==> src/rtl/data_mem_arbiter.sv <==
// data_mem_arbiter
//   Two-port arbiter in front of a single data memory. Port A (core) and
//   port B (debug/DMA) raise req and hold it until ack. The winner's request
//   fields are latched, one command strobe is issued, reads wait out the
//   memory's stall handshake (high then low), and the owner gets a one-cycle
//   ack. A read whose stall handshake does not finish within STALL_TIMEOUT
//   wait cycles is aborted: rdata is forced to zero, timeout_err is set
//   (sticky until reset) and ack is still pulsed.
//
//   Optional feature: define DMEM_ARB_RR_EN for round-robin arbitration on
//   simultaneous requests. Without it, A always wins a tie.
//
// Ports
//   clk, rst                 clock, asynchronous active-high reset
//   a_/b_req                 transfer request, held until ack
//   a_/b_memwrite            1 = write, 0 = read
//   a_/b_addr, a_/b_wdata    byte address, write data
//   a_/b_sign_mask           size/sign code passed through to memory
//   a_/b_ack                 one-cycle completion pulse
//   a_/b_rdata               read result, held until next read on that port
//   mem_addr/write_data/sign_mask  latched request fields (zero when idle)
//   mem_memwrite/memread     one-cycle command strobes
//   mem_read_data, mem_clk_stall   memory read result and stall flag
//   busy                     high whenever a transfer is in progress
//   timeout_err              sticky read-timeout flag
module data_mem_arbiter #(
   parameter int STALL_TIMEOUT = 15
) (
   input  logic        clk,
   input  logic        rst,
   input  logic        a_req,
   input  logic        a_memwrite,
   input  logic [31:0] a_addr,
   input  logic [31:0] a_wdata,
   input  logic [3:0]  a_sign_mask,
   output logic        a_ack,
   output logic [31:0] a_rdata,
   input  logic        b_req,
   input  logic        b_memwrite,
   input  logic [31:0] b_addr,
   input  logic [31:0] b_wdata,
   input  logic [3:0]  b_sign_mask,
   output logic        b_ack,
   output logic [31:0] b_rdata,
   output logic [31:0] mem_addr,
   output logic [31:0] mem_write_data,
   output logic [3:0]  mem_sign_mask,
   output logic        mem_memwrite,
   output logic        mem_memread,
   input  logic [31:0] mem_read_data,
   input  logic        mem_clk_stall,
   output logic        busy,
   output logic        timeout_err
);

   localparam int CNT_W = $clog2(STALL_TIMEOUT + 1);
   localparam logic [CNT_W-1:0] CNT_MAX = CNT_W'(STALL_TIMEOUT);

   typedef enum logic [2:0] {IDLE, ISSUE, RD_WAIT_HI, RD_WAIT_LO, DONE} state_t;

   state_t            state_q, state_d;
   logic              owner_q, owner_d;      // 0 = port A, 1 = port B
   logic [31:0]       addr_q, addr_d;
   logic [31:0]       wdata_q, wdata_d;
   logic [3:0]        mask_q, mask_d;
   logic              wr_q, wr_d;
   logic [CNT_W-1:0]  cnt_q, cnt_d;
   logic [CNT_W-1:0]  cnt_inc;
   logic [31:0]       a_rdata_q, a_rdata_d;
   logic [31:0]       b_rdata_q, b_rdata_d;
   logic              tmo_q, tmo_d;
   logic              grant_b;
   logic              rd_done;
   logic [31:0]       rd_val;
`ifdef DMEM_ARB_RR_EN
   logic              rr_q, rr_d;            // 1 = B favoured on a tie
`endif

   always_comb begin
      state_d   = state_q;
      owner_d   = owner_q;
      addr_d    = addr_q;
      wdata_d   = wdata_q;
      mask_d    = mask_q;
      wr_d      = wr_q;
      cnt_d     = cnt_q;
      a_rdata_d = a_rdata_q;
      b_rdata_d = b_rdata_q;
      tmo_d     = tmo_q;
      rd_done   = 1'b0;
      rd_val    = 32'h0;
      cnt_inc   = (cnt_q == CNT_MAX) ? cnt_q : cnt_q + 1'b1;
`ifdef DMEM_ARB_RR_EN
      rr_d      = rr_q;
      grant_b   = b_req && (!a_req || rr_q);
`else
      grant_b   = !a_req;
`endif

      case (state_q)
         IDLE: begin
            if (a_req || b_req) begin
               owner_d = grant_b;
               addr_d  = grant_b ? b_addr      : a_addr;
               wdata_d = grant_b ? b_wdata     : a_wdata;
               mask_d  = grant_b ? b_sign_mask : a_sign_mask;
               wr_d    = grant_b ? b_memwrite  : a_memwrite;
               state_d = ISSUE;
            end
         end
         ISSUE: begin
            cnt_d   = '0;
            state_d = wr_q ? DONE : RD_WAIT_HI;
         end
         RD_WAIT_HI, RD_WAIT_LO: begin
            cnt_d = cnt_inc;
            // A normal handshake completion in the same cycle as the
            // timeout wins over the abort.
            if (state_q == RD_WAIT_HI && mem_clk_stall) begin
               state_d = RD_WAIT_LO;
            end else if (state_q == RD_WAIT_LO && !mem_clk_stall) begin
               rd_done = 1'b1;
               rd_val  = mem_read_data;
            end else if (cnt_inc == CNT_MAX) begin
               rd_done = 1'b1;
               rd_val  = 32'h0;
               tmo_d   = 1'b1;
            end
         end
         DONE: begin
            state_d = IDLE;
`ifdef DMEM_ARB_RR_EN
            rr_d    = !owner_q;
`endif
         end
         default: state_d = IDLE;
      endcase

      if (rd_done) begin
         state_d = DONE;
         if (owner_q) b_rdata_d = rd_val;
         else         a_rdata_d = rd_val;
      end
   end

   always_ff @(posedge clk or posedge rst) begin
      if (rst) begin
         state_q   <= IDLE;
         owner_q   <= 1'b0;
         addr_q    <= 32'h0;
         wdata_q   <= 32'h0;
         mask_q    <= 4'h0;
         wr_q      <= 1'b0;
         cnt_q     <= '0;
         a_rdata_q <= 32'h0;
         b_rdata_q <= 32'h0;
         tmo_q     <= 1'b0;
      end else begin
         state_q   <= state_d;
         owner_q   <= owner_d;
         addr_q    <= addr_d;
         wdata_q   <= wdata_d;
         mask_q    <= mask_d;
         wr_q      <= wr_d;
         cnt_q     <= cnt_d;
         a_rdata_q <= a_rdata_d;
         b_rdata_q <= b_rdata_d;
         tmo_q     <= tmo_d;
      end
   end

`ifdef DMEM_ARB_RR_EN
   always_ff @(posedge clk or posedge rst) begin
      if (rst) rr_q <= 1'b0;
      else     rr_q <= rr_d;
   end
`endif

   // Every output is decoded from registered state, so an asynchronous
   // reset clears all of them immediately.
   assign busy           = (state_q != IDLE);
   assign mem_addr       = busy ? addr_q  : 32'h0;
   assign mem_write_data = busy ? wdata_q : 32'h0;
   assign mem_sign_mask  = busy ? mask_q  : 4'h0;
   assign mem_memwrite   = (state_q == ISSUE) &&  wr_q;
   assign mem_memread    = (state_q == ISSUE) && !wr_q;
   assign a_ack          = (state_q == DONE) && !owner_q;
   assign b_ack          = (state_q == DONE) &&  owner_q;
   assign a_rdata        = a_rdata_q;
   assign b_rdata        = b_rdata_q;
   assign timeout_err    = tmo_q;

endmodule

==> config.mk <==
export PLATFORM = asap7
export DESIGN_NAME = data_mem_arbiter
export DESIGN_NICKNAME = d
export VERILOG_FILES = /design/src/rtl/data_mem_arbiter.sv
export SDC_FILE = /design/constraint.sdc
export NUM_CORES = 1
export LEC_CHECK = 0
export BUFFER_PORTS_ARGS = -buffer_cell BUFx4_ASAP7_75t_R
export CORE_MARGIN = 1
export CORE_UTILIZATION = 49
export CORNER = BC
export CTS_CLUSTER_DIAMETER = 15
export DETAILED_ROUTE_END_ITERATION = 16
export GPL_ROUTABILITY_DRIVEN = 0
export PLACE_DENSITY = 0.79
export SLEW_MARGIN = 20
export SYNTH_ARGS = -nofsm -noshare
export SYNTH_HDL_FRONTEND = slang
export SYNTH_SLANG_ARGS = --single-unit
==> constraint.sdc <==
# times in ps, capacitances in fF
create_clock -name clk -period 730 [get_ports clk]
set_input_delay 36.5 -clock clk [delete_from_list [all_inputs] [get_ports clk]]
set_output_delay 36.5 -clock clk [all_outputs]
set_load 1 [all_outputs]
# After elaboration in Yosys (flattened, before gate mapping)
# Index checks and enable logic that the tools add are counted.
# word_totals
ff_bits	142
input_bits	175
output_inout_bits	138
wordCells	63
# classes
addsub	1
eq_ne	8
muxes	21
n_bitwise	3
n_reduce_logical	20
# op_table
op	n
$mux W32	7
$mux W3	4
$mux W4	3
$pmux W3 S3	1
$eq A4 B4 Y1 const B	2
$pmux W4 S2	1
$reduce_and A2 Y1	4
$eq A3 B2 Y1 const B	2
$logic_and A1 B1 Y1	6
$ne A3 B3 Y1 const B	2
$mux W1	5
$add A4 B1 Y4 const B	1
$logic_not A1 Y1	4
$reduce_and A4 Y1	1
$eq A3 B1 Y1 const B	1
$eq A3 B3 Y1 const B	1
$logic_not A3 Y1	1
$not A1 Y1	3
$reduce_bool A3 Y1	1
$reduce_bool A2 Y1	1
$reduce_or A2 Y1	1
$logic_or A1 B1 Y1	1

# Logic depth before layout (Yosys ltp)
# Gate-level depths: netlist of the first run.
# logic_depth
word_depth	9
depth_mapped	8
depth_no_buf	4

# Worst setup path after synthesis of the first run
# No wires, ideal clock.
# synth_path
kind	reg2reg
from	register state_q[1]
to	register wdata_q[10]
setup_ps	15.2
arrival_time_ps	168.7
t_required_ps	714.8
slack_ps	546.1
path_stages_with_launch	9
n_path_buf	4
synth_period_minus_slack_ps	183.9
path_cell_list	DFFASRHQNx1 -> BUFx6f -> AND3x1 -> BUFx6f -> OA21x2 -> BUFx6f -> BUFx6f -> OA211x2 -> AOI21x1
# synth_between
elab_chain_len	2
# synth_rtl
item	line	source
from (decl)	61	state_t state_q, state_d;
from (signal assigned)	159	state_q <= state_d;
$logic_not A3 Y1	100	case (state_q)
$reduce_and A2 Y1 (no source line)	n/a	
to (signal assigned)	162	wdata_q <= wdata_d;
to (decl)	64	logic [31:0] wdata_q, wdata_d;
# Every way passes these cells.
# A chain may end at the register's enable or synchronous reset.

# Final worst setup path of the first run
# layout_path
from	register state_q[2]
to	register wdata_q[19]
# Same word-level chain as after synthesis.

==> impl_metrics.prom, run 1 <==
# TYPE chip_impl_metric gauge
chip_impl_info{name="outcome",value="finished, final reports clean"} 1
chip_impl_info{name="synth_area_leaders",value="DFFASRHQNx1_ASAP7_75t_R (51%), AOI21x1_ASAP7_75t_R (7.8%), OA211x2_ASAP7_75t_R (7.7%)"} 1
chip_impl_metric{name="multi_input_area",unit="um^2"} 40.0
chip_impl_metric{name="post_synth_inst_count",unit=""} 732
chip_impl_metric{name="p_per_area",unit="nW/um^2"} 11200
chip_impl_metric{name="pin_count_of_the_biggest_net_entering_global_routing",unit=""} 77
chip_impl_metric{name="routed-via-count",unit=""} 8588
chip_impl_metric{name="first_pass_iters",unit=""} 4
chip_impl_metric{name="period_needed",unit="ps"} 403
chip_impl_info{name="setup_repair_after_global_routing_missed_its_margin",value="no"} 1
chip_impl_metric{name="maximum_achievable_frequency",unit="MHz"} 2480
chip_impl_metric{name="synth.distinct_cells",unit=""} 24
chip_impl_metric{name="critical_path.max_stage_delay",unit="ps"} 86
chip_impl_metric{name="htree_num_levels",unit=""} 4
chip_impl_metric{name="finish.net_count",unit=""} 1356
chip_impl_info{name="crit_path_cell_trace",value="AND3x2, OAI21x1, BUFx3, AOI21x1"} 1
chip_impl_info{name="crit_type",value="flip-flop to flip-flop"} 1
chip_impl_info{name="cp_slowest_cell",value="AND3x2_ASAP7_75t_R"} 1
chip_impl_info{name="synth_top_cell_by_area",value="DFFASRHQNx1_ASAP7_75t_R"} 1
chip_impl_metric{name="placedCellCount",unit=""} 1236
chip_impl_metric{name="crit_arrival",unit="ps"} 447
chip_impl_metric{name="ant_nets",unit=""} 0
chip_impl_info{name="end_kind",value="flip-flop"} 1
chip_impl_info{name="postSynth.topFlopCell",value="DFFASRHQNx1_ASAP7_75t_R"} 1
chip_impl_metric{name="syn-cell-area",unit="um^2"} 105
chip_impl_metric{name="grt_first_pass_wirelength",unit="um"} 4100
chip_impl_metric{name="nFillCells",unit=""} 1106
chip_impl_metric{name="die_height",unit="um"} 16.6
chip_impl_metric{name="timing.final.crit_share",unit="%"} 55.2
chip_impl_metric{name="cts_resized",unit=""} 0
chip_impl_metric{name="detailedRoute.firstIterationViolations",unit=""} 303
chip_impl_metric{name="final-instance-count-excl-fill",unit=""} 1299
chip_impl_metric{name="synth.ff_latch_count",unit=""} 142
chip_impl_metric{name="maxCapViolations",unit=""} 0
chip_impl_metric{name="dp_hpwl",unit="um"} 1910
chip_impl_metric{name="yosysWarnings",unit=""} 1
chip_impl_metric{name="count_of_pins_over_their_slew_limit",unit=""} 0
chip_impl_metric{name="post_cts_hold_buffer_count",unit=""} 32
chip_impl_metric{name="die_x",unit="um"} 16.6
chip_impl_info{name="cts_tree",value="built"} 1
chip_impl_metric{name="critPathRequiredTime",unit="ps"} 774
chip_impl_metric{name="vias_per_cell",unit=""} 6.61
chip_impl_info{name="timing.hold.worst.class",value="input pin to flip-flop"} 1
chip_impl_metric{name="routed_wirelength",unit="um"} 2610
chip_impl_metric{name="setup-tns-final",unit="ps"} 0
chip_impl_metric{name="wire_per_inst",unit="um"} 2.01
chip_impl_metric{name="worst_slew_pin_slew",unit="ps"} 209
chip_impl_metric{name="clock_skew",unit="ps"} 3.38
chip_impl_metric{name="slew_headroom",unit="%"} 34.5
chip_impl_metric{name="grt_pass1_vias",unit=""} 7950
chip_impl_metric{name="postSynth.asyncResetShare",unit="%"} 100
chip_impl_metric{name="area.growth.synth_to_final",unit="%"} 42.0
chip_impl_metric{name="final-setup-viol-count",unit=""} 0
chip_impl_info{name="ctsRootBufferMaster",value="BUFx4_ASAP7_75t_R"} 1
chip_impl_metric{name="antennaDiodeCount",unit=""} 0
chip_impl_metric{name="tritoncts_num_sinks",unit=""} 142
chip_impl_metric{name="m4RoutedLength",unit="um"} 434
chip_impl_metric{name="route.detailed.drc",unit=""} 0
chip_impl_metric{name="top_ports",unit=""} 313
chip_impl_metric{name="critPathMaxFanout",unit=""} 55
chip_impl_metric{name="finalHoldViolCount",unit=""} 0
chip_impl_metric{name="portBuffers",unit=""} 312
chip_impl_info{name="critical_path.startpoint_type",value="flip-flop"} 1
chip_impl_metric{name="path_buf_inv",unit=""} 1
chip_impl_metric{name="placementRows",unit=""} 53
chip_impl_metric{name="clk_latency",unit="ps"} 62
chip_impl_metric{name="cts_post_setup_buffers_inserted",unit=""} 0
chip_impl_metric{name="synth_seq_area_share",unit="%"} 51.3
chip_impl_metric{name="grt_use_total",unit="%"} 11.4
chip_impl_info{name="path_delay_family",value="compound AO/OA/AOI/OAI gates"} 1
chip_impl_metric{name="cts_buffers",unit=""} 17
chip_impl_metric{name="layout-drive-gt1-share",unit="%"} 38.7
chip_impl_metric{name="static-leakage-power",unit="uW"} 0.0755
chip_impl_metric{name="postSynthAreaPerCell",unit="um^2"} 0.143
chip_impl_metric{name="m3_length",unit="um"} 1170
chip_impl_metric{name="global_route.overflow_total",unit=""} 0
chip_impl_metric{name="max-vdd-ir-drop",unit="mV"} 5.81
chip_impl_metric{name="seq_area",unit="um^2"} 53.8
chip_impl_metric{name="start_util",unit="%"} 50.3
chip_impl_metric{name="synthDominantCellAreaShare",unit="%"} 51.3
chip_impl_metric{name="core_area",unit="um^2"} 209
chip_impl_metric{name="cts.clk_slew.worst_paths",unit="ps"} 13
chip_impl_metric{name="die_area",unit="um^2"} 277
chip_impl_metric{name="detail_route.wirelength.m2",unit="um"} 860
chip_impl_metric{name="cts_buffer_depth",unit=""} 2
-- final timing paths --
kind,start,depth (start not counted),end,slack [ps]
worst min register to register,timeout_err,1,timeout_err,38
worst max register to register,state_q[2],4,wdata_q[19],327
worst min-delay path,b_addr[30],4,addr_q[30],4
max in group asynchronous,rst,3,b_rdata[30],580
min in group asynchronous,rst,2,wdata_q[21],11
worst max-delay path,state_q[2],4,wdata_q[19],327
-- cell families after synthesis --
logic type | share of synthesized area [%]
other | 0.0417
AOI/OAI and AO/OA | 24.3
buffers and inverters | 10.5
adders and majority gates | 0.125
DFF | 51.3
and+or+nand+nor | 13.7
-- layout by cell type, fill, tap and decap left out, drive strengths merged, types with 2 or more instances in the layout --
cell type,instances
AND2,3
AND3,4
AND4,3
AO21,5
AO32,66
AOI21,70
AOI22,3
BUF,369
DFFASRHQN,142
INV,157
NAND2,74
NOR2,70
OA21,4
OA211,69
OAI21,3
OR3,4
OR4,2
TIEHI,142
-- state kept, by name, summed over array words and instances, names as in the netlist --
register	count
wdata_q	32
cnt_q	4
b_rdata	32
owner_q	1
timeout_err	1
wr_q	1
a_rdata	32
mask_q	4
addr_q	32
state_q	3
-- per-stage QoR --
step	setup WS, ps	hold WS, ps	cell area [um^2]	total power (uW)	util (%)
floorplan	428	35.9	111	1030	-
global placement	351	37.5	142	1380	68.0
detailed placement	348	37.9	142	1390	68.0
CTS	344	3.39	149	1670	71.5
global route	324	1.33	149	1730	71.5
finish	327	4.25	149	1670	71.5
-- tightest hold or removal path: cells and delay by family --
kind / cells / cell delay, ps
buffers and inverters: 2 / 20
AO/OA/AOI/OAI: 2 / 23
-- routing by layer --
| metal | track usage (%) | share of wire [%] |
|---|---|---|
| M2 | 24.6 | 33 |
| M3 | 20.6 | 45 |
| M4 | 7.43 | 17 |
| M5 | 4.28 | 5.4 |
| M6 | 0 | 0.11 |
| M7 | 0 | 0 |
-- Yosys cell counts, types with 2 or more instances --
master / count
BUFx2_ASAP7_75t_R: 55
BUFx6f_ASAP7_75t_R: 4
NOR2x1_ASAP7_75t_R: 70
AO32x1_ASAP7_75t_R: 66
OA211x2_ASAP7_75t_R: 69
NAND2x1_ASAP7_75t_R: 74
AND3x1_ASAP7_75t_R: 4
AND4x2_ASAP7_75t_R: 2
INVx1_ASAP7_75t_R: 146
OA21x2_ASAP7_75t_R: 4
AND2x2_ASAP7_75t_R: 3
AOI21x1_ASAP7_75t_R: 70
AOI22x1_ASAP7_75t_R: 3
AO21x1_ASAP7_75t_R: 5
OAI21x1_ASAP7_75t_R: 3
OR4x1_ASAP7_75t_R: 2
OR3x1_ASAP7_75t_R: 4
DFFASRHQNx1_ASAP7_75t_R: 142
-- area by class of cell --
cell class | count | share of cell area (%)
multi-input combinational | 383 | 26.9
tap | 106 | 2.07
clock inverter | 11 | 0.665
clock buffer | 20 | 2.61
sequential | 142 | 36.1
inverter | 146 | 4.30
timing repair buffer | 349 | 23.2
tie | 142 | 4.17
-- power breakdown --
part	internal, uW	total, uW	switching [uW]
clock network	157	281	124
logic	464	822	357
registers	466	566	100
No activity file was read; power rests on OpenSTA's default activity.
==> run 2: changes to the inputs <==
--- a/config.mk
+++ b/config.mk
@@ -7,12 +7,12 @@
 export LEC_CHECK = 0
 export BUFFER_PORTS_ARGS = -buffer_cell BUFx4_ASAP7_75t_R
 export CORE_MARGIN = 1
-export CORE_UTILIZATION = 49
+export CORE_UTILIZATION = 46
 export CORNER = BC
 export CTS_CLUSTER_DIAMETER = 15
 export DETAILED_ROUTE_END_ITERATION = 16
 export GPL_ROUTABILITY_DRIVEN = 0
-export PLACE_DENSITY = 0.79
+export PLACE_DENSITY = 0.78
 export SLEW_MARGIN = 20
 export SYNTH_ARGS = -nofsm -noshare
 export SYNTH_HDL_FRONTEND = slang
==> constraint.sdc (replaced) <==
# times in ps, capacitances in fF
create_clock -name clk -period 360 [get_ports clk]
set_input_delay 18 -clock clk [delete_from_list [all_inputs] [get_ports clk]]
set_output_delay 18 -clock clk [all_outputs]
set_load 1 [all_outputs]
==> impl_metrics.prom, run 2 (synthesis results as in run 1) <==
# TYPE chip_impl_metric gauge
chip_impl_info{name="outcome",value="finished, final reports clean"} 1
chip_impl_metric{name="routed_wirelength",unit="um"} 3360
chip_impl_metric{name="area.growth.synth_to_final",unit="%"} 70.8
chip_impl_metric{name="die_x",unit="um"} 17.1
chip_impl_info{name="end_kind",value="output pin"} 1
chip_impl_metric{name="cts_buffer_depth",unit=""} 2
chip_impl_metric{name="period_needed",unit="ps"} 334
chip_impl_info{name="cts_tree",value="built"} 1
chip_impl_metric{name="layout-drive-gt1-share",unit="%"} 53.4
chip_impl_metric{name="clock_skew",unit="ps"} 4.25
chip_impl_info{name="layout_commonest_cell",value="BUFx2_ASAP7_75t_R"} 1
chip_impl_metric{name="routed-via-count",unit=""} 10700
chip_impl_info{name="layout_common_cells",value="BUFx2_ASAP7_75t_R (402), BUFx4_ASAP7_75t_R (313), INVx1_ASAP7_75t_R (145)"} 1
chip_impl_metric{name="final-instance-count-excl-fill",unit=""} 1677
chip_impl_metric{name="die_area",unit="um^2"} 293
chip_impl_metric{name="maxCapViolations",unit=""} 0
chip_impl_metric{name="core_area",unit="um^2"} 224
chip_impl_metric{name="ant_nets",unit=""} 0
chip_impl_metric{name="worstRegToRegCells",unit=""} 6
chip_impl_metric{name="maximum_achievable_frequency",unit="MHz"} 2990
chip_impl_metric{name="antennaDiodeCount",unit=""} 0
chip_impl_metric{name="m3_length",unit="um"} 1690
chip_impl_metric{name="vias_per_cell",unit=""} 6.40
chip_impl_metric{name="cts_buffers",unit=""} 17
chip_impl_metric{name="top_ports",unit=""} 313
chip_impl_metric{name="dp_hpwl",unit="um"} 1980
chip_impl_metric{name="critPathMaxFanout",unit=""} 58
chip_impl_metric{name="max-vdd-ir-drop",unit="mV"} 7.71
chip_impl_metric{name="critPathRequiredTime",unit="ps"} 342
chip_impl_metric{name="placement.cell_area",unit="um^2"} 142
chip_impl_metric{name="crit_arrival",unit="ps"} 316
chip_impl_metric{name="slew_headroom",unit="%"} 37.3
chip_impl_metric{name="finalHoldViolCount",unit=""} 0
chip_impl_metric{name="p_per_area",unit="nW/um^2"} 21600
chip_impl_metric{name="htree_num_levels",unit=""} 4
chip_impl_info{name="worstReg2RegStart",value="state_q[2]"} 1
chip_impl_info{name="setup_repair_after_global_routing_missed_its_margin",value="no"} 1
chip_impl_metric{name="pin_count_of_the_biggest_net_entering_global_routing",unit=""} 71
chip_impl_metric{name="start_util",unit="%"} 46.9
chip_impl_metric{name="route.detailed.drc",unit=""} 0
chip_impl_metric{name="portBuffers",unit=""} 312
chip_impl_metric{name="cts_post_setup_buffers_inserted",unit=""} 0
chip_impl_metric{name="setup-tns-final",unit="ps"} 0
chip_impl_metric{name="detailedRoute.firstIterationViolations",unit=""} 227
chip_impl_info{name="critical_path.startpoint_type",value="flip-flop"} 1
chip_impl_info{name="timing.rr.end",value="wdata_q[20]"} 1
chip_impl_metric{name="clk_latency",unit="ps"} 63
chip_impl_metric{name="count_of_pins_over_their_slew_limit",unit=""} 0
chip_impl_info{name="ctsRootBufferMaster",value="BUFx4_ASAP7_75t_R"} 1
chip_impl_metric{name="grt_first_pass_wirelength",unit="um"} 4820
chip_impl_info{name="timing.hold.worst.class",value="input pin to async pin"} 1
chip_impl_metric{name="placementRows",unit=""} 55
chip_impl_metric{name="cts.clk_slew.worst_paths",unit="ps"} 13
chip_impl_metric{name="final-setup-viol-count",unit=""} 0
chip_impl_metric{name="grt_pass1_vias",unit=""} 9329
chip_impl_metric{name="placedCellCount",unit=""} 1243
chip_impl_metric{name="finish.net_count",unit=""} 1729
chip_impl_metric{name="first_pass_iters",unit=""} 4
chip_impl_metric{name="timing.final.crit_share",unit="%"} 92.8
chip_impl_metric{name="worst_reg2reg_setup_slack",unit="ps"} 27
chip_impl_metric{name="global_route.overflow_total",unit=""} 0
chip_impl_metric{name="m4RoutedLength",unit="um"} 512
chip_impl_metric{name="die_height",unit="um"} 17.1
chip_impl_info{name="top_layer_used",value="M5"} 1
chip_impl_metric{name="grt_use_total",unit="%"} 12.6
chip_impl_info{name="crit_type",value="flip-flop to output pin"} 1
chip_impl_metric{name="static-leakage-power",unit="uW"} 0.0940
chip_impl_metric{name="worst_slew_pin_slew",unit="ps"} 201
chip_impl_metric{name="detail_route.wirelength.m2",unit="um"} 996
chip_impl_metric{name="tritoncts_num_sinks",unit=""} 142
chip_impl_metric{name="wire_per_inst",unit="um"} 2.00
chip_impl_metric{name="finalInstanceArea",unit="um^2"} 179
run 2: layout make-up:
class | count | area, um^2
multi-input combinational | 383 | 40.0
clock buffer | 17 | 3.37
tie | 142 | 6.21
tap | 110 | 3.21
fill | 881 | 44.4
clock inverter | 15 | 4.17
timing repair buffer | 722 | 62.1
inverter | 146 | 6.42
sequential | 142 | 53.8
run 2: critical path: stages (launching register included):
cell                     delay, ps
DFFASRHQNx1_ASAP7_75t_R         74
AND3x2_ASAP7_75t_R              58
BUFx6f_ASAP7_75t_R              39
NOR2x1_ASAP7_75t_R              18
BUFx4_ASAP7_75t_R               24
run 2: how the worst max path moves through the flow:
stage | slack [ps] | startpoint | endpoint
CTS | 39 | state_q[2] | mem_addr[31]
floorplan | 77 | rst | a_rdata[0]
detailed placement | 78 | state_q[1] | b_rdata[10]
finish | 26 | state_q[2] | mem_addr[7]
global placement | 81 | state_q[2] | wdata_q[19]
global route | 15 | state_q[2] | mem_addr[31]
run 2: per-stage QoR:
stage / worst slack [ps] / hold WS (ps) / util (%) / total power [uW]
3_3_place_gp: 80.7 / 37.3 / 63.7 / 2800
5_1_grt: 15.0 / 0.118 / 80.1 / 3990
6_report: 25.9 / 1.38 / 80.1 / 3880
2_1_floorplan: 76.7 / 22.5 / - / 2090
4_1_cts: 39.2 / -14.7 / 75.5 / 3660
3_5_place_dp: 78.0 / 37.5 / 63.7 / 2820
run 2: power by group:
part	internal (uW)	switching, uW
logic	1250	860
registers	944	210
clock network	304	310
run 2: metal layers:
| metal | global-route usage, % | vias to the layer above |
|---|---|---|
| M1 | - | 3946 |
| M2 | 26.5 | 5647 |
| M3 | 24.2 | 957 |
| M4 | 7.36 | 184 |
| M5 | 4.44 | 0 |
| M6 | 0 | 0 |
| M7 | 0 | - |
run 2: timing repair:
action | CTS | global route
gates resized for setup | 0 | 0
hold buffers | 258 | 144
endpoints found under the hold margin | 170 | 42
==> run 3: changes to the inputs <==
--- a/config.mk
+++ b/config.mk
@@ -5,9 +5,11 @@
 export SDC_FILE = /design/constraint.sdc
 export NUM_CORES = 1
 export LEC_CHECK = 0
+export ABC_AREA = 1
 export BUFFER_PORTS_ARGS = -buffer_cell BUFx4_ASAP7_75t_R
+export CAP_MARGIN = 5
 export CORE_MARGIN = 1
-export CORE_UTILIZATION = 46
+export CORE_UTILIZATION = 48
 export CORNER = BC
 export CTS_CLUSTER_DIAMETER = 15
 export DETAILED_ROUTE_END_ITERATION = 16
==> constraint.sdc (replaced) <==
# times in ps, capacitances in fF
create_clock -name clk -period 275 [get_ports clk]
set_input_delay 13.75 -clock clk [delete_from_list [all_inputs] [get_ports clk]]
set_output_delay 13.75 -clock clk [all_outputs]
set_load 1 [all_outputs]
==> impl_metrics.prom, run 3 <==
# TYPE chip_impl_metric gauge
chip_impl_metric{name="routed-via-count",unit=""} 10900
chip_impl_metric{name="nFillCells",unit=""} 1212
chip_impl_metric{name="core_area",unit="um^2"} 255
chip_impl_metric{name="ant_nets",unit=""} 0
chip_impl_info{name="critical_path.startpoint_type",value="flip-flop"} 1
chip_impl_info{name="end_kind",value="output pin"} 1
chip_impl_info{name="yosysMostFrequentCell",value="NOR2x1_ASAP7_75t_R"} 1
chip_impl_metric{name="top_ports",unit=""} 313
chip_impl_info{name="synth_common_cells",value="NOR2x1_ASAP7_75t_R (146), DFFASRHQNx1_ASAP7_75t_R (142), AO21x1_ASAP7_75t_R (133), INVx1_ASAP7_75t_R (75), NAND2x1_ASAP7_75t_R (72)"} 1
chip_impl_metric{name="clk_latency",unit="ps"} 61
chip_impl_metric{name="finish.net_count",unit=""} 1752
chip_impl_info{name="path_delay_family",value="buffers and inverters"} 1
chip_impl_metric{name="wire_per_inst",unit="um"} 1.95
chip_impl_metric{name="htree_num_levels",unit=""} 4
chip_impl_info{name="ctsRootBufferMaster",value="BUFx4_ASAP7_75t_R"} 1
chip_impl_metric{name="synth.distinct_cells",unit=""} 23
chip_impl_metric{name="critical_path_depth",unit=""} 5
chip_impl_metric{name="setup-tns-final",unit="ps"} -0.187
chip_impl_metric{name="yosysWarnings",unit=""} 1
chip_impl_metric{name="routed_wirelength",unit="um"} 3330
chip_impl_metric{name="vias_per_cell",unit=""} 6.40
chip_impl_metric{name="syn-cell-area",unit="um^2"} 125
chip_impl_metric{name="grt_pass1_vias",unit=""} 10600
chip_impl_metric{name="critical_path.max_stage_delay",unit="ps"} 55
chip_impl_metric{name="die_height",unit="um"} 18.1
chip_impl_info{name="postSynth.topFlopCell",value="DFFASRHQNx1_ASAP7_75t_R"} 1
chip_impl_metric{name="layout-drive-gt1-share",unit="%"} 44.4
chip_impl_metric{name="max-vdd-ir-drop",unit="mV"} 10.9
chip_impl_metric{name="final-setup-viol-count",unit=""} 1
chip_impl_info{name="busiest_layer",value="M2"} 1
chip_impl_metric{name="first_pass_iters",unit=""} 4
chip_impl_info{name="synth_top_cell_by_area",value="DFFASRHQNx1_ASAP7_75t_R"} 1
chip_impl_metric{name="timing.final.crit_share",unit="%"} 100
chip_impl_metric{name="synthDominantCellAreaShare",unit="%"} 43.2
chip_impl_metric{name="placement.cell_area",unit="um^2"} 163
chip_impl_metric{name="gr-usage-m3",unit="%"} 24.8
chip_impl_metric{name="worst_slew_pin_slew",unit="ps"} 201
chip_impl_metric{name="p_per_area",unit="nW/um^2"} 25200
chip_impl_metric{name="post-route-util",unit="%"} 72.8
chip_impl_metric{name="path_buf_inv",unit=""} 2
chip_impl_metric{name="seq_area",unit="um^2"} 53.8
chip_impl_metric{name="grt_util_m4",unit="%"} 6.84
chip_impl_metric{name="finalInstanceArea",unit="um^2"} 186
chip_impl_metric{name="start_util",unit="%"} 48.8
chip_impl_metric{name="post_synth_inst_count",unit=""} 908
chip_impl_metric{name="synth.ff_latch_count",unit=""} 142
chip_impl_info{name="crit_type",value="flip-flop to output pin"} 1
chip_impl_metric{name="postLayoutSetupSlackWorst",unit="ps"} -0.187
chip_impl_metric{name="grt_use_total",unit="%"} 12.5
chip_impl_metric{name="worstRegToRegCells",unit=""} 7
chip_impl_info{name="crit_path_cell_trace",value="NAND2x2, NOR2x2, BUFx8, NOR2x1, BUFx4"} 1
chip_impl_metric{name="die_area",unit="um^2"} 328
chip_impl_metric{name="antennaDiodeCount",unit=""} 0
chip_impl_metric{name="pin_count_of_the_biggest_net_entering_global_routing",unit=""} 101
chip_impl_metric{name="placementRows",unit=""} 59
chip_impl_metric{name="slew_headroom",unit="%"} 37.3
chip_impl_metric{name="placedCellCount",unit=""} 1426
chip_impl_info{name="synth_area_leaders",value="DFFASRHQNx1_ASAP7_75t_R (43%), NOR2x1_ASAP7_75t_R (10%), AO21x1_ASAP7_75t_R (9.3%)"} 1
chip_impl_metric{name="detail_route.wirelength.m2",unit="um"} 1090
chip_impl_metric{name="postSynth.asyncResetShare",unit="%"} 100
chip_impl_metric{name="count_of_pins_over_their_slew_limit",unit=""} 0
chip_impl_info{name="timing.hold.worst.class",value="input pin to flip-flop"} 1
chip_impl_metric{name="hold_slack",unit="ps"} 1.90
chip_impl_metric{name="multi_input_area",unit="um^2"} 61.4
chip_impl_info{name="outcome",value="finished, violations left"} 1
chip_impl_metric{name="dp_hpwl",unit="um"} 2210
chip_impl_info{name="layout_common_cells",value="BUFx4_ASAP7_75t_R (313), BUFx2_ASAP7_75t_R (247), NOR2x1_ASAP7_75t_R (146)"} 1
chip_impl_metric{name="cts_buffer_depth",unit=""} 2
chip_impl_metric{name="area.growth.synth_to_final",unit="%"} 49.3
chip_impl_metric{name="portBuffers",unit=""} 312
chip_impl_info{name="cp_slowest_cell",value="DFFASRHQNx1_ASAP7_75t_R"} 1
chip_impl_metric{name="clock_skew",unit="ps"} 3.15
chip_impl_metric{name="die_x",unit="um"} 18.1
chip_impl_metric{name="grt.m2_usage",unit="%"} 26.9
chip_impl_info{name="layout_commonest_cell",value="BUFx4_ASAP7_75t_R"} 1
chip_impl_metric{name="timing.hold.worst_path_depth",unit=""} 5
chip_impl_metric{name="m4RoutedLength",unit="um"} 499
chip_impl_metric{name="critPathRequiredTime",unit="ps"} 261
chip_impl_metric{name="maxCapViolations",unit=""} 0
chip_impl_metric{name="cts.clk_slew.worst_paths",unit="ps"} 13
chip_impl_metric{name="route.detailed.drc",unit=""} 0
chip_impl_metric{name="global_route.overflow_total",unit=""} 0
chip_impl_metric{name="postSynthAreaPerCell",unit="um^2"} 0.137
chip_impl_metric{name="synth_seq_area_share",unit="%"} 43.2
chip_impl_info{name="cts_tree",value="built"} 1
chip_impl_metric{name="tritoncts_num_sinks",unit=""} 142
chip_impl_info{name="violations_in_the_final_reports",value="negative setup slack"} 1
chip_impl_metric{name="final-instance-count-excl-fill",unit=""} 1705
chip_impl_metric{name="static-leakage-power",unit="uW"} 0.101
chip_impl_metric{name="maximum_achievable_frequency",unit="MHz"} 3630
chip_impl_metric{name="finalHoldViolCount",unit=""} 0
chip_impl_metric{name="m3_length",unit="um"} 1610
chip_impl_metric{name="detailedRoute.firstIterationViolations",unit=""} 229
chip_impl_metric{name="period_needed",unit="ps"} 275
chip_impl_info{name="setup_repair_after_global_routing_missed_its_margin",value="no"} 1
chip_impl_metric{name="critPathMaxFanout",unit=""} 69
chip_impl_metric{name="crit_arrival",unit="ps"} 261
chip_impl_metric{name="cts_buffers",unit=""} 17
chip_impl_metric{name="grt_first_pass_wirelength",unit="um"} 5320
-- run 3: changes by cell type in the layout (fill, tap and decap cells not counted), moves of 65 or more --
cell and change:
NOR2x1_ASAP7_75t_R +76, BUFx2_ASAP7_75t_R -155, AND2x2_ASAP7_75t_R +68, NAND3x1_ASAP7_75t_R +66, AOI21x1_ASAP7_75t_R -68, OA211x2_ASAP7_75t_R -69
OAI21x1_ASAP7_75t_R +66, AO21x1_ASAP7_75t_R +128, AO32x1_ASAP7_75t_R -65, INVx1_ASAP7_75t_R -72
-- run 3: final timing paths --
kind	slack (ps)	from	to
min in group asynchronous	5	rst	addr_q[16]
setup reg to reg	46	state_q[1]	b_rdata[20]
max in group asynchronous	209	rst	state_q[0]
setup / recovery	-0.2	state_q[0]	mem_addr[12]
hold / removal	2	mem_read_data[21]	a_rdata[21]
hold reg to reg	45	b_rdata[4]	b_rdata[4]
-- run 3: where the power goes --
part	switching, uW	total [uW]	internal, uW	leakage (uW)
Clock	321	777	456	0.00461
Combinational	1330	2580	1250	0.0809
Sequential	229	1330	1100	0.0153
-- run 3: repair_timing --
item,4_1_cts,5_1_grt
endpoints found under the setup margin,1,40
endpoints found under the hold margin,215,1
hold buffers,246,1
setup buffers,0,3
gates resized for setup,1,0
-- run 3: logic make-up (layout without fill, tap and decap cells) --
group,count (synthesis),in the layout,share of synthesized area [%]
and+or+nand+nor,397,397,32.1
DFF,142,142,43.2
AOI/OAI and AO/OA,218,218,17.2
buffers and inverters,150,688,7.53
other,1,142,0.0351
-- run 3: metal layers --
| metal | vias to the layer above | share of wire [%] |
|---|---|---|
| M1 | 4100 | - |
| M2 | 5863 | 33 |
| M3 | 788 | 48 |
| M4 | 164 | 15 |
| M5 | 0 | 3.7 |
| M6 | 0 | 0 |
| M7 | - | 0 |
-- run 3: worst min-delay path, cell delays in order --
cell	delay [ps]
BUFx2_ASAP7_75t_R	11
BUFx4_ASAP7_75t_R	17
AND3x1_ASAP7_75t_R	15
NAND3x1_ASAP7_75t_R	13
NAND2x1_ASAP7_75t_R	7
-- run 3: layout make-up --
class | count | area share [%]
sequential | 142 | 28.9
tap | 118 | 1.85
multi-input combinational | 615 | 33.0
clock buffer | 22 | 2.34
inverter | 77 | 1.87
timing repair buffer | 582 | 28.3
clock inverter | 7 | 0.345
tie | 142 | 3.34
-- run 3: stage by stage --
| stage | power, uW | worst slack (ps) |
|---|---|---|
| global placement | 3810 | 60.6 |
| CTS | 4690 | 3.63 |
| finish | 4690 | -0.187 |
| detailed placement | 3820 | 58.0 |
| global route | 4850 | 0.597 |
| floorplan | 3030 | 77.4 |
